`src/rtl/alu_cmd_issuer.sv`:
```
// alu_cmd_issuer: buffers {opcode, operand} commands in a FIFO and, once started,
// drains them one at a time into an ALU. Each command gets a valid/ready handshake
// and then a wait for the result. The result wait is bounded by a timeout.
module alu_cmd_issuer #(
  parameter int unsigned DEPTH   = 8,
  parameter int unsigned TIMEOUT = 15
) (
  input  logic        clk,
  input  logic        rst,
  input  logic        wr_en,
  input  logic [11:0] wr_data,
  input  logic        start,
  output logic [3:0]  sel,
  output logic [7:0]  opnd,
  output logic        op_valid,
  input  logic        op_ready,
  input  logic        res_valid,
  input  logic [7:0]  res_data,
  output logic [7:0]  result,
  output logic        full,
  output logic        empty,
  output logic        busy,
  output logic        done,
  output logic        err
);

  localparam int unsigned AW = $clog2(DEPTH);
  localparam int unsigned CW = AW + 1;
  localparam int unsigned DW = 12;
  localparam int unsigned TW = 8;

  typedef enum logic [2:0] {
    S_IDLE,
    S_FETCH,
    S_ISSUE,
    S_WAIT,
    S_DONE
  } state_t;

  state_t         state, state_nx;

  logic [DW-1:0]  mem [DEPTH];
  logic [AW-1:0]  wr_ptr, rd_ptr;
  logic [CW-1:0]  count, count_nx;
  logic [DW-1:0]  head;
  logic           push, pop;

  logic [TW-1:0]  tcnt, tcnt_nx;
  logic [3:0]     sel_nx;
  logic [7:0]     opnd_nx;
  logic [7:0]     result_nx;
  logic           err_nx;
  logic           op_valid_nx, done_nx, busy_nx;
  logic           full_nx, empty_nx;

  // A push is dropped while full, even when a pop happens in the same cycle.
  assign push = wr_en & ~full;
  assign head = mem[rd_ptr];

  // FIFO storage. It has no reset because the pointers and count define which entries are valid.
  always_ff @(posedge clk) begin
    if (push) begin
      mem[wr_ptr] <= wr_data;
    end
  end

  // FIFO pointers and occupancy. The pointers wrap naturally modulo DEPTH.
  always_ff @(posedge clk or posedge rst) begin
    if (rst) begin
      wr_ptr <= '0;
      rd_ptr <= '0;
      count  <= '0;
      full   <= 1'b0;
      empty  <= 1'b1;
    end else begin
      if (push) wr_ptr <= wr_ptr + AW'(1);
      if (pop)  rd_ptr <= rd_ptr + AW'(1);
      count <= count_nx;
      full  <= full_nx;
      empty <= empty_nx;
    end
  end

  // Next occupancy and the flags derived from it, registered alongside the count.
  always_comb begin
    count_nx = count + CW'(push) - CW'(pop);
    full_nx  = (count_nx == CW'(DEPTH));
    empty_nx = (count_nx == '0);
  end

  // FSM state and all registered control outputs.
  always_ff @(posedge clk or posedge rst) begin
    if (rst) begin
      state    <= S_IDLE;
      tcnt     <= '0;
      sel      <= '0;
      opnd     <= '0;
      result   <= '0;
      err      <= 1'b0;
      op_valid <= 1'b0;
      done     <= 1'b0;
      busy     <= 1'b0;
    end else begin
      state    <= state_nx;
      tcnt     <= tcnt_nx;
      sel      <= sel_nx;
      opnd     <= opnd_nx;
      result   <= result_nx;
      err      <= err_nx;
      op_valid <= op_valid_nx;
      done     <= done_nx;
      busy     <= busy_nx;
    end
  end

  // Next-state logic. Outputs are derived from the next state so they line up with it.
  always_comb begin
    state_nx  = state;
    pop       = 1'b0;
    tcnt_nx   = tcnt;
    sel_nx    = sel;
    opnd_nx   = opnd;
    result_nx = result;
    err_nx    = err;

    case (state)
      S_IDLE: begin
        if (start) begin
          err_nx   = 1'b0;
          state_nx = S_FETCH;
        end
      end
      S_FETCH: begin
        if (count != '0) begin
          pop      = 1'b1;
          sel_nx   = head[11:8];
          opnd_nx  = head[7:0];
          state_nx = S_ISSUE;
        end else begin
          state_nx = S_DONE;
        end
      end
      S_ISSUE: begin
        if (op_ready) begin
          tcnt_nx  = '0;
          state_nx = S_WAIT;
        end
      end
      S_WAIT: begin
        if (res_valid) begin
          result_nx = res_data;
          state_nx  = S_FETCH;
        end else if (tcnt == TW'(TIMEOUT - 1)) begin
          // This is the TIMEOUT-th cycle without a result. Queued entries stay in the FIFO.
          err_nx   = 1'b1;
          state_nx = S_DONE;
        end else begin
          tcnt_nx = tcnt + TW'(1);
        end
      end
      S_DONE: begin
        state_nx = S_IDLE;
      end
      default: begin
        state_nx = S_IDLE;
      end
    endcase

    op_valid_nx = (state_nx == S_ISSUE);
    done_nx     = (state_nx == S_DONE);
    busy_nx     = (state_nx != S_IDLE);
  end

endmodule

```
`config.mk`:
```
export PLATFORM = ihp-sg13g2
export DESIGN_NAME = alu_cmd_issuer
export DESIGN_NICKNAME = d
export VERILOG_FILES = /design/src/rtl/alu_cmd_issuer.sv
export SDC_FILE = /design/constraint.sdc
export NUM_CORES = 1
export LEC_CHECK = 0
export BUFFER_PORTS_ARGS = -buffer_cell sg13g2_buf_2
export CORE_MARGIN = 35
export CORE_UTILIZATION = 50
export DETAILED_ROUTE_END_ITERATION = 10
export PLACE_DENSITY = 0.71
export SETUP_SLACK_MARGIN = 0.1
export SLEW_MARGIN = 15
export SYNTH_ARGS = -nofsm -noshare
export SYNTH_HDL_FRONTEND = slang
export SYNTH_SLANG_ARGS = --single-unit
```
`constraint.sdc`:
```
create_clock -name clk -period 3.1 [get_ports clk]
set_clock_uncertainty 0.2 [all_clocks]
set_input_delay 0.155 -clock clk [delete_from_list [all_inputs] [get_ports clk]]
set_output_delay 0.155 -clock clk [all_outputs]
set_load 0.02 [all_outputs]
```
; ---- Word-level counts from Yosys, hierarchy flattened
; Memory sizes are Yosys's and may differ from the RTL's. A register that Yosys moved wholly into a read port is not among the register bits.
; Cells that the tools add are included.
[word_totals]
regBits = 35
ram_bits = 96
inputBits = 26
elab_cells = 60
memories = 1
[memory_table]
columns = memory, depth, width, read_ports, rd_ports_with_merged_regs, wr, line_no
row1 = mem, 8, 12, 1, 1, 1, 42  ; logic [DW-1:0] mem [DEPTH];
[op_classes]
add_sub_neg = 5
n_eq_ne = 12
mux = 18
bitwise_logic = 2
reduce_logical = 10
[op_table]
columns = cell, n
row1 = 8-bit 2-to-1 mux, 3
row2 = 8-bit one-hot mux with 2 select lines, 1
row3 = 3-bit 2-to-1 mux, 5
row4 = 3-bit one-hot mux with 4 select lines, 1
row5 = "2-bit inequality test, second input constant", 5
row6 = "3-bit by 2-bit == test with 1-bit output, second input constant", 3
row7 = "8-bit by 1-bit adder with 8-bit output, second input constant", 1
row8 = "8-bit by 4-bit == test with 1-bit output, second input constant", 1
row9 = 4-bit AND reduction, 2
row10 = 1-bit 2-to-1 mux, 7
row11 = "3-bit by 1-bit adder with 3-bit output, second input constant", 2
row12 = 4-bit by 1-bit adder with 4-bit output, 1
row13 = "4-bit == test, second input constant", 1
row14 = 4-bit zero test, 1
row15 = 2-bit AND reduction, 2
row16 = 2-bit nonzero test, 2
row17 = 4-bit nonzero test, 1
row18 = 4-bit by 1-bit subtractor with 4-bit output, 1
row19 = "3-bit by 1-bit == test with 1-bit output, second input constant", 1
row20 = "3-bit == test, second input constant", 1
row21 = 3-bit zero test, 1
row22 = 3-bit nonzero test, 1
row23 = 1-bit one-hot mux with 2 select lines, 1
row24 = 1-bit AND, 1
row25 = 1-bit inverter, 1

; ---- Longest topological paths before layout
; Gate-level depths: netlist (run 1).
[logic_depth]
word_depth = 5
depth_mapped = 7
mapped_depth_nobuf = 4

; ---- Worst setup path after synthesis (run 1)
; Ideal clock, no wire load.
[synth_timing]
path_type = flip-flop to flip-flop
from = reg full
to = mem mem[4][10]
setup_ns = 0.122
arrival_time_ns = 0.956
required_ns = 2.778
setup_slack_ns = 1.821
path_stages_with_launch = 6
synth_period_minus_slack_ns = 1.279
path_cell_list = dfrbpq_1 nand2b_1 buf_4 nor3_1 buf_8 mux2_1
[synth_via]
elab_chain_len = 4
[synth_rtl]
columns = item, line_no
row1 = "start, declared", 20  ; output logic full,
row2 = "start signal, assigned", 79  ; full <= full_nx;
row3 = 1-bit inverter, 57  ; assign push = wr_en & ~full;
row4 = 1-bit AND, 57
row5 = 1-bit 2-to-1 mux, 62  ; if (push) begin
row6 = 1-bit 2-to-1 mux (implied by the code), 63  ; mem[wr_ptr] <= wr_data;
row7 = "end, declared", 42
; No other way between the ends.

; ---- Worst setup path in the final report (run 1)
[layout_timing]
from = reg full
to = mem mem[4][3]
; The elaborated chain is that of the path after synthesis.

==> reports/metrics.cfg, run 1 <==
[run_status]
status=complete, but fails checks
violations=fanout limit

[worst_setup_path]
required_ps=3150
crit_type=reg2reg
critical_path_arrival_ps=1970
crit_fanout=8
critPathLaunchType=register
crit_path_end_kind=register

[layout]
diodes=0
fillers=1068
multi_input_area_um2=4520
drive_gt1_frac=0.157
num-nets-final=740
layout-area-overhead-vs-synth_pct=22.8
regArea_um2=6960

[grt]
grt_max_degree=17
grt-ovfl-total=0
grt_antenna_before_repair=0
grt_pass1_wl_um=32800
grt_pass1_vias=4665
grt_usage=0.0554

[clocking]
clk_latency_ps=370
cts-htree-levels=5
path_clk_slew_ps=20
clockBufferDepth=3
numCtsBuffers=49
ctsRootBufferMaster=buf_8
postCtsHoldBufs=27
cts_setup_buffers=0
cts_resized=0
cts.sinks=142
cts_tree=done

[floorplanning]
io_pins=52
dieArea_um2=51200
row_count=40
floorplan.initialDensity=0.518
die_h_um=226
dieWidth_um=226
taps=0
core_area_um2=23600

[sta]
worst_pin_slew_ps=515
finalMaxSlewViolations=0
setup-violations-final=0
finalSetupTns_ps=0
fin_crit_ps=1920
fin_ws_ps=1180
fin_crit_sh=0.620
slew-limit-headroom=0.795
timing_hold_violations_final=0
drv_fanout=1
fmax_mhz=520
rsz0062_at_grt=false

[logic_synthesis]
yosys_warnings=1
ys_ff_latch=142
synth_top_flop_cell=dfrbpq_1
synth.avg_cell_area_um2=23.9
syn-cell-area_um2=12200
netlist_instances=510
ys_types=36
seq_area_frac_synth=0.570

[worst_hold_path]
hp-class=reg2reg

[routing]
ant_nets=0
first_pass_iters=4
totalWireLength_um=21200
wl_per_cell_um=29.2
vias=4321
drc=0
viasPerCell=5.95
dr.first_iter.drc_count=204

[placement]
place.gp.congestion=0.510
portBuffers=51
dp_slack_ps=1160
dp.final_hpwl_um=15000

[pwr]
ir_worst_vdd_mv=6.12
cellLeakagePower_nw=665
power_density_nw_per_um2=554

[run]
maxCapViolations=0

## power by group
part | total, W | internal [W] | switching, W
Clock | 0.00221 | 0.00154 | 0.000663
Sequential | 0.00409 | 0.00370 | 0.000390
Combinational | 0.00202 | 0.00118 | 0.000840
Total | 0.00831 | 0.00642 | 0.00189
## final cells by class
type | instances | share of cell area
clock buffer | 49 | 0.100
multi-input combinational | 295 | 0.301
tie | 96 | 0.0465
timing repair buffer | 109 | 0.0753
sequential | 142 | 0.464
inverter | 21 | 0.00762
clock inverter | 14 | 0.00508
## kinds of logic after synthesis
group,count (synthesis),synth area share
AOI/OAI and AO/OA,53,0.0435
xor gates and xnor gates,9,0.0107
buffers and inverters,72,0.0596
DFF,142,0.570
muxes,130,0.233
other,1,0.000595
and+or+nand+nor,103,0.0826
## flip-flops by register name, indices dropped and copies added, names as in the netlist
signal,cells
err,1
empty,1
rd_ptr,3
op_valid,1
done,1
busy,1
mem,96
state,2
full,1
result,8
opnd,8
sel,4
wr_ptr,3
tcnt,8
count,4
## worst paths after layout
kind,startpoint,endpoint,slack [ps],cells past startpoint
max,full,mem[4][3],1180,4
min,opnd[0],opnd[0],80,2
max reg2reg,full,mem[4][3],1180,4
min reg2reg,opnd[0],opnd[0],80,2
max in group asynchronous,rst,opnd[4],1730,5
min in group asynchronous,rst,tcnt[7],290,3
## layer usage
layer,routed length (µm),GRT usage
Metal2,11700,0.139
Metal4,284,0
Metal5,0,0
Metal3,9170,0.0873
## cells in the mapped netlist, types with 10 or more instances
| master | number | area [µm²] |
|---|---|---|
| inv_1 | 21 | 114 |
| mux2_1 | 102 | 1850 |
| buf_1 | 19 | 138 |
| nand3_1 | 11 | 99.8 |
| nor2b_1 | 20 | 181 |
| nand2_1 | 22 | 160 |
| a21oi_1 | 17 | 154 |
| dfrbpq_1 | 142 | 6960 |
| o21ai_1 | 20 | 181 |
| mux4_1 | 24 | 914 |
| buf_4 | 10 | 145 |
| buf_2 | 13 | 118 |
## worst max-delay path, stage by stage (launching register included)
cell and delay [ps]:
dfrbpq_1 180, nand2b_1 260, nor3_1 500, buf_1 410
mux2_1 240
## stage by stage
stage	hold WS (ps)	instances	power, W	cell area (µm²)	util
5_1_grt	100	726	0.00866	15000	0.636
2_1_floorplan	84.2	605	0.00569	12900	-
3_5_place_dp	79.9	636	0.00610	13000	0.550
3_3_place_gp	71.6	636	0.00603	13000	0.550
4_1_cts	84.6	726	0.00836	15000	0.636
6_report	82.5	726	0.00831	15000	0.636
## layout by cell type, fill, tap and decap left out, drive strengths merged, types with 4 or more instances in the layout
| cell type | n |
|---|---|
| dfrbpq | 142 |
| dlygate4sd3 | 27 |
| inv | 35 |
| a21oi | 18 |
| xnor2 | 9 |
| nand2 | 22 |
| tiehi | 96 |
| and4 | 4 |
| nor2b | 22 |
| and2 | 6 |
| nand3b | 4 |
| mux2 | 106 |
| nor4 | 5 |
| nor3 | 5 |
| a22oi | 9 |
| buf | 131 |
| nor2 | 10 |
| mux4 | 24 |
| a221oi | 4 |
| o21ai | 20 |
| nand3 | 11 |
Power figures use the tool's default switching activity.
==> run 2, diff against run 1 <==
==> constraint.sdc (replaced) <==
create_clock -name clk -period 1.87 [get_ports clk]
set_clock_uncertainty 0.2 [all_clocks]
set_input_delay 0.0935 -clock clk [delete_from_list [all_inputs] [get_ports clk]]
set_output_delay 0.0935 -clock clk [all_outputs]
set_load 0.02 [all_outputs]
==> reports/metrics.cfg, run 2 (same netlist as run 1, synthesis figures left out) <==
[pwr]
power_density_nw_per_um2=919
cellLeakagePower_nw=659
ir_worst_vdd_mv=6.70

[placement]
dpl-instance-area_um2=13100
dp_slack_ps=322
portBuffers=51
place.gp.congestion=0.512
dp.final_hpwl_um=15400

[layout]
num-nets-final=749
layout_commonest_cell=dfrbpq_1
layout-area-overhead-vs-synth_pct=23.7
mostFrequentLayoutCells=142 x dfrbpq_1, 102 x mux2_1, 96 x tiehi, 56 x buf_2
fin_area_um2=15100
diodes=0
largest_reg_flops=96
final_util=0.640
top_register=mem
drive_gt1_frac=0.166

[sta]
slew-limit-headroom=0.864
setup-violations-final=0
whs_ps=81.8
fin_ws_ps=273
fmax_mhz=626
fin_crit_sh=0.854
timing_hold_violations_final=0
worst_pin_slew_ps=340
rsz0062_at_grt=false
finalMaxSlewViolations=0
drv_fanout=1
fin_crit_ps=1600
finalSetupTns_ps=0

[run]
maxCapViolations=0

[grt]
grt-ovfl-total=0
grt_max_degree=17
grt_pass1_wl_um=33200
grt_usage=0.0560
grt_antenna_before_repair=0
grt_pass1_vias=4678

[clocking]
cts_setup_buffers=0
ctsRootBufferMaster=buf_8
path_clk_slew_ps=30
numCtsBuffers=49
cts-htree-levels=5
cts_tree=done
clk_latency_ps=370
clockBufferDepth=3
cts.sinks=142

[routing]
totalWireLength_um=21600
vias=4392
first_pass_iters=4
drc=0
ant_nets=0
viasPerCell=5.98
wl_per_cell_um=29.4
dr.first_iter.drc_count=186

[worst_setup_path]
critical_path_arrival_ps=1620
r2r_start=state[1]
crit_fanout=8
crit_type=reg2reg
critPathLaunchType=register
required_ps=1900
crit_path_end_kind=register
critPathLaunch=state[1]

[worst_hold_path]
min_from=opnd[2]
hp-class=reg2reg

[floorplanning]
dieArea_um2=51200
core_area_um2=23600
floorplan.initialDensity=0.518
io_pins=52
die_h_um=226
row_count=40
dieWidth_um=226
taps=0

[run_status]
status=complete, but fails checks
violations=fanout limit

-- run 2: cell count changes in the layout (fill, tap and decap cells not counted) --
cell           before  now
buf_2              51   56
dlygate4sd3_1      27   26
buf_4               0    1
buf_1              31   33
buf_8              33   35
-- run 2: final cells by class --
type / count / area, µm²
Clock buffer: 49 / 1500
Sequential cell: 142 / 6960
Tie cell: 96 / 697
Clock inverter: 14 / 76.2
Inverter: 21 / 114
Fill cell: 1068 / 8490
Timing Repair Buffer: 118 / 1230
Multi-Input combinational cell: 295 / 4520
-- run 2: final timing paths --
kind	to	slack (ps)	cells past startpoint
max	op_valid	270	5
min reg2reg	opnd[2]	80	2
max in group asynchronous	opnd[4]	780	5
max reg2reg	op_valid	270	5
min	opnd[2]	80	2
min in group asynchronous	result[6]	210	3
-- run 2: per-stage QoR --
step           power (W)  instances
2_1_floorplan    0.00944        605
3_3_place_gp      0.0101        646
3_5_place_dp      0.0102        646
4_1_cts           0.0139        735
5_1_grt           0.0145        735
6_report          0.0139        735
-- run 2: layer usage --
layer	routed length, µm	track usage	up-vias
Metal1	-	-	2294
Metal5	0	0	-
Metal4	399	0	0
Metal2	12200	0.144	2026
Metal3	8990	0.0856	72
-- run 2: critical path: stages, from the launching register on --
cell	delay (ps)
dfrbpq_1	260
nand3b_1	260
nor2_1	340
buf_1	180
a22oi_1	110
nor2b_1	100
-- run 2: where the power goes --
| group | switching [W] | total (W) | internal [W] |
|---|---|---|---|
| combinational | 0.00146 | 0.00346 | 0.00200 |
| sequential | 0.000630 | 0.00676 | 0.00613 |
| clock | 0.00109 | 0.00365 | 0.00256 |
| total | 0.00318 | 0.0139 | 0.0107 |
-- run 2: repair_timing --
action,4_1_cts,5_1_grt
gates resized for setup,0,0
hold buffers,26,0
endpoints found under the hold margin,128,0
==> run 3, diff against run 2 <==
--- a/config.mk
+++ b/config.mk
@@ -9,7 +9,7 @@
 export CORE_MARGIN = 35
 export CORE_UTILIZATION = 50
 export DETAILED_ROUTE_END_ITERATION = 10
-export PLACE_DENSITY = 0.71
+export PLACE_DENSITY = 0.7
 export SETUP_SLACK_MARGIN = 0.1
 export SLEW_MARGIN = 15
 export SYNTH_ARGS = -nofsm -noshare
==> reports/metrics.cfg, run 3 (same netlist as run 1, synthesis figures left out) <==
[sta]
setup-violations-final=0
fmax_mhz=639
slew-limit-headroom=0.849
timing_hold_violations_final=0
fin_crit_ps=1560
finalSetupTns_ps=0
worst_pin_slew_ps=377
drv_fanout=1
fin_crit_sh=0.837
finalMaxSlewViolations=0
rsz0062_at_grt=false

[run_status]
violations=fanout limit
status=complete, but fails checks

[clocking]
clockBufferDepth=3
cts-htree-levels=5
cts.sinks=142
clk_latency_ps=370
cts_tree=done
numCtsBuffers=49
ctsRootBufferMaster=buf_8
path_clk_slew_ps=30

[layout]
layout_commonest_cell=dfrbpq_1
largest_reg_flops=96
diodes=0
num-nets-final=751
top_register=mem
fillers=1074
fin_area_um2=15100
mostFrequentLayoutCells=142 x dfrbpq_1, 102 x mux2_1, 96 x tiehi, 58 x buf_2, 35 x inv_1
layout-area-overhead-vs-synth_pct=23.7
drive_gt1_frac=0.167

[worst_setup_path]
critical_path_arrival_ps=1620
crit_type=reg2reg
r2r_slack_ps=310
crit_fanout=8
crit_path_end_kind=register
required_ps=1920
critPathLaunchType=register

[routing]
vias=4380
dr.first_iter.drc_count=242
wl_per_cell_um=28.8
ant_nets=0
first_pass_iters=4
viasPerCell=5.94
drc=0
totalWireLength_um=21200

[run]
maxCapViolations=0

[floorplanning]
floorplan.initialDensity=0.518
io_pins=52
die_h_um=226
taps=0
dieArea_um2=51200
dieWidth_um=226
row_count=40
core_area_um2=23600

[grt]
grt_max_degree=17
grt_usage=0.0542
grt_pass1_wl_um=32100
grt_antenna_before_repair=0
grt-ovfl-total=0
grt_pass1_vias=4675

[placement]
dp.final_hpwl_um=15300
portBuffers=51
place.gp.congestion=0.506
dpl-instance-area_um2=13100

[pwr]
power_density_nw_per_um2=916
cellLeakagePower_nw=653
ir_worst_vdd_mv=13.5

[worst_hold_path]
hp-class=reg2reg

run 3: worst paths after layout:
| check | start | to | cells past startpoint |
|---|---|---|---|
| worst max register to register | state[1] | err | 5 |
| min in group asynchronous | rst | result[4] | 3 |
| worst min register to register | sel[3] | sel[3] | 2 |
| max in group asynchronous | rst | sel[3] | 5 |
| worst min-delay path | sel[3] | sel[3] | 2 |
| worst max-delay path | state[1] | err | 5 |
run 3: power by group:
part / switching, W / total (W) / internal [W]
Combinational: 0.00143 / 0.00341 / 0.00198
Sequential: 0.000627 / 0.00676 / 0.00613
Clock: 0.00110 / 0.00366 / 0.00256
Total: 0.00316 / 0.0138 / 0.0107
run 3: final cells by class:
| class | count | area, µm² | share of cell area |
|---|---|---|---|
| sequential | 142 | 6960 | 0.461 |
| multi-input combinational | 295 | 4520 | 0.299 |
| clock buffer | 49 | 1500 | 0.0996 |
| timing repair buffer | 120 | 1230 | 0.0814 |
| tie | 96 | 697 | 0.0462 |
| inverter | 21 | 114 | 0.00757 |
| clock inverter | 14 | 76.2 | 0.00505 |
run 3: per-layer routing:
metal   vias up  GRT usage  wire length, µm
Metal5        -          0                4
Metal4        3   0.000668              322
Metal1     2291          -                -
Metal2     2007      0.132            11500
Metal3       79     0.0885             9420
run 3: critical path: stages, from the launching register on:
cell and delay [ps]:
dfrbpq_1 260, nand3b_1 200, nor2_2 190, nand2_1 120, a22oi_1 100, dlygate4sd3_1 380
run 3: per-stage QoR:
step / utilization / hold slack (ps) / instances / worst slack, ps / power (W)
global placement: 0.554 / 73.3 / 645 / 354 / 0.0100
global route: 0.640 / 60.0 / 737 / 175 / 0.0144
floorplan: - / 22.7 / 605 / 565 / 0.00944
detailed placement: 0.554 / 75.9 / 645 / 324 / 0.0102
finish: 0.640 / 80.9 / 737 / 305 / 0.0138
CTS: 0.639 / 53.5 / 735 / 144 / 0.0139
run 3: what timing repair did:
action | CTS | global route
setup buffers | 0 | 2
hold buffers | 27 | 0
resized for setup | 0 | 1
endpoints found under the setup margin | 0 | 1
endpoints found under the hold margin | 131 | 0
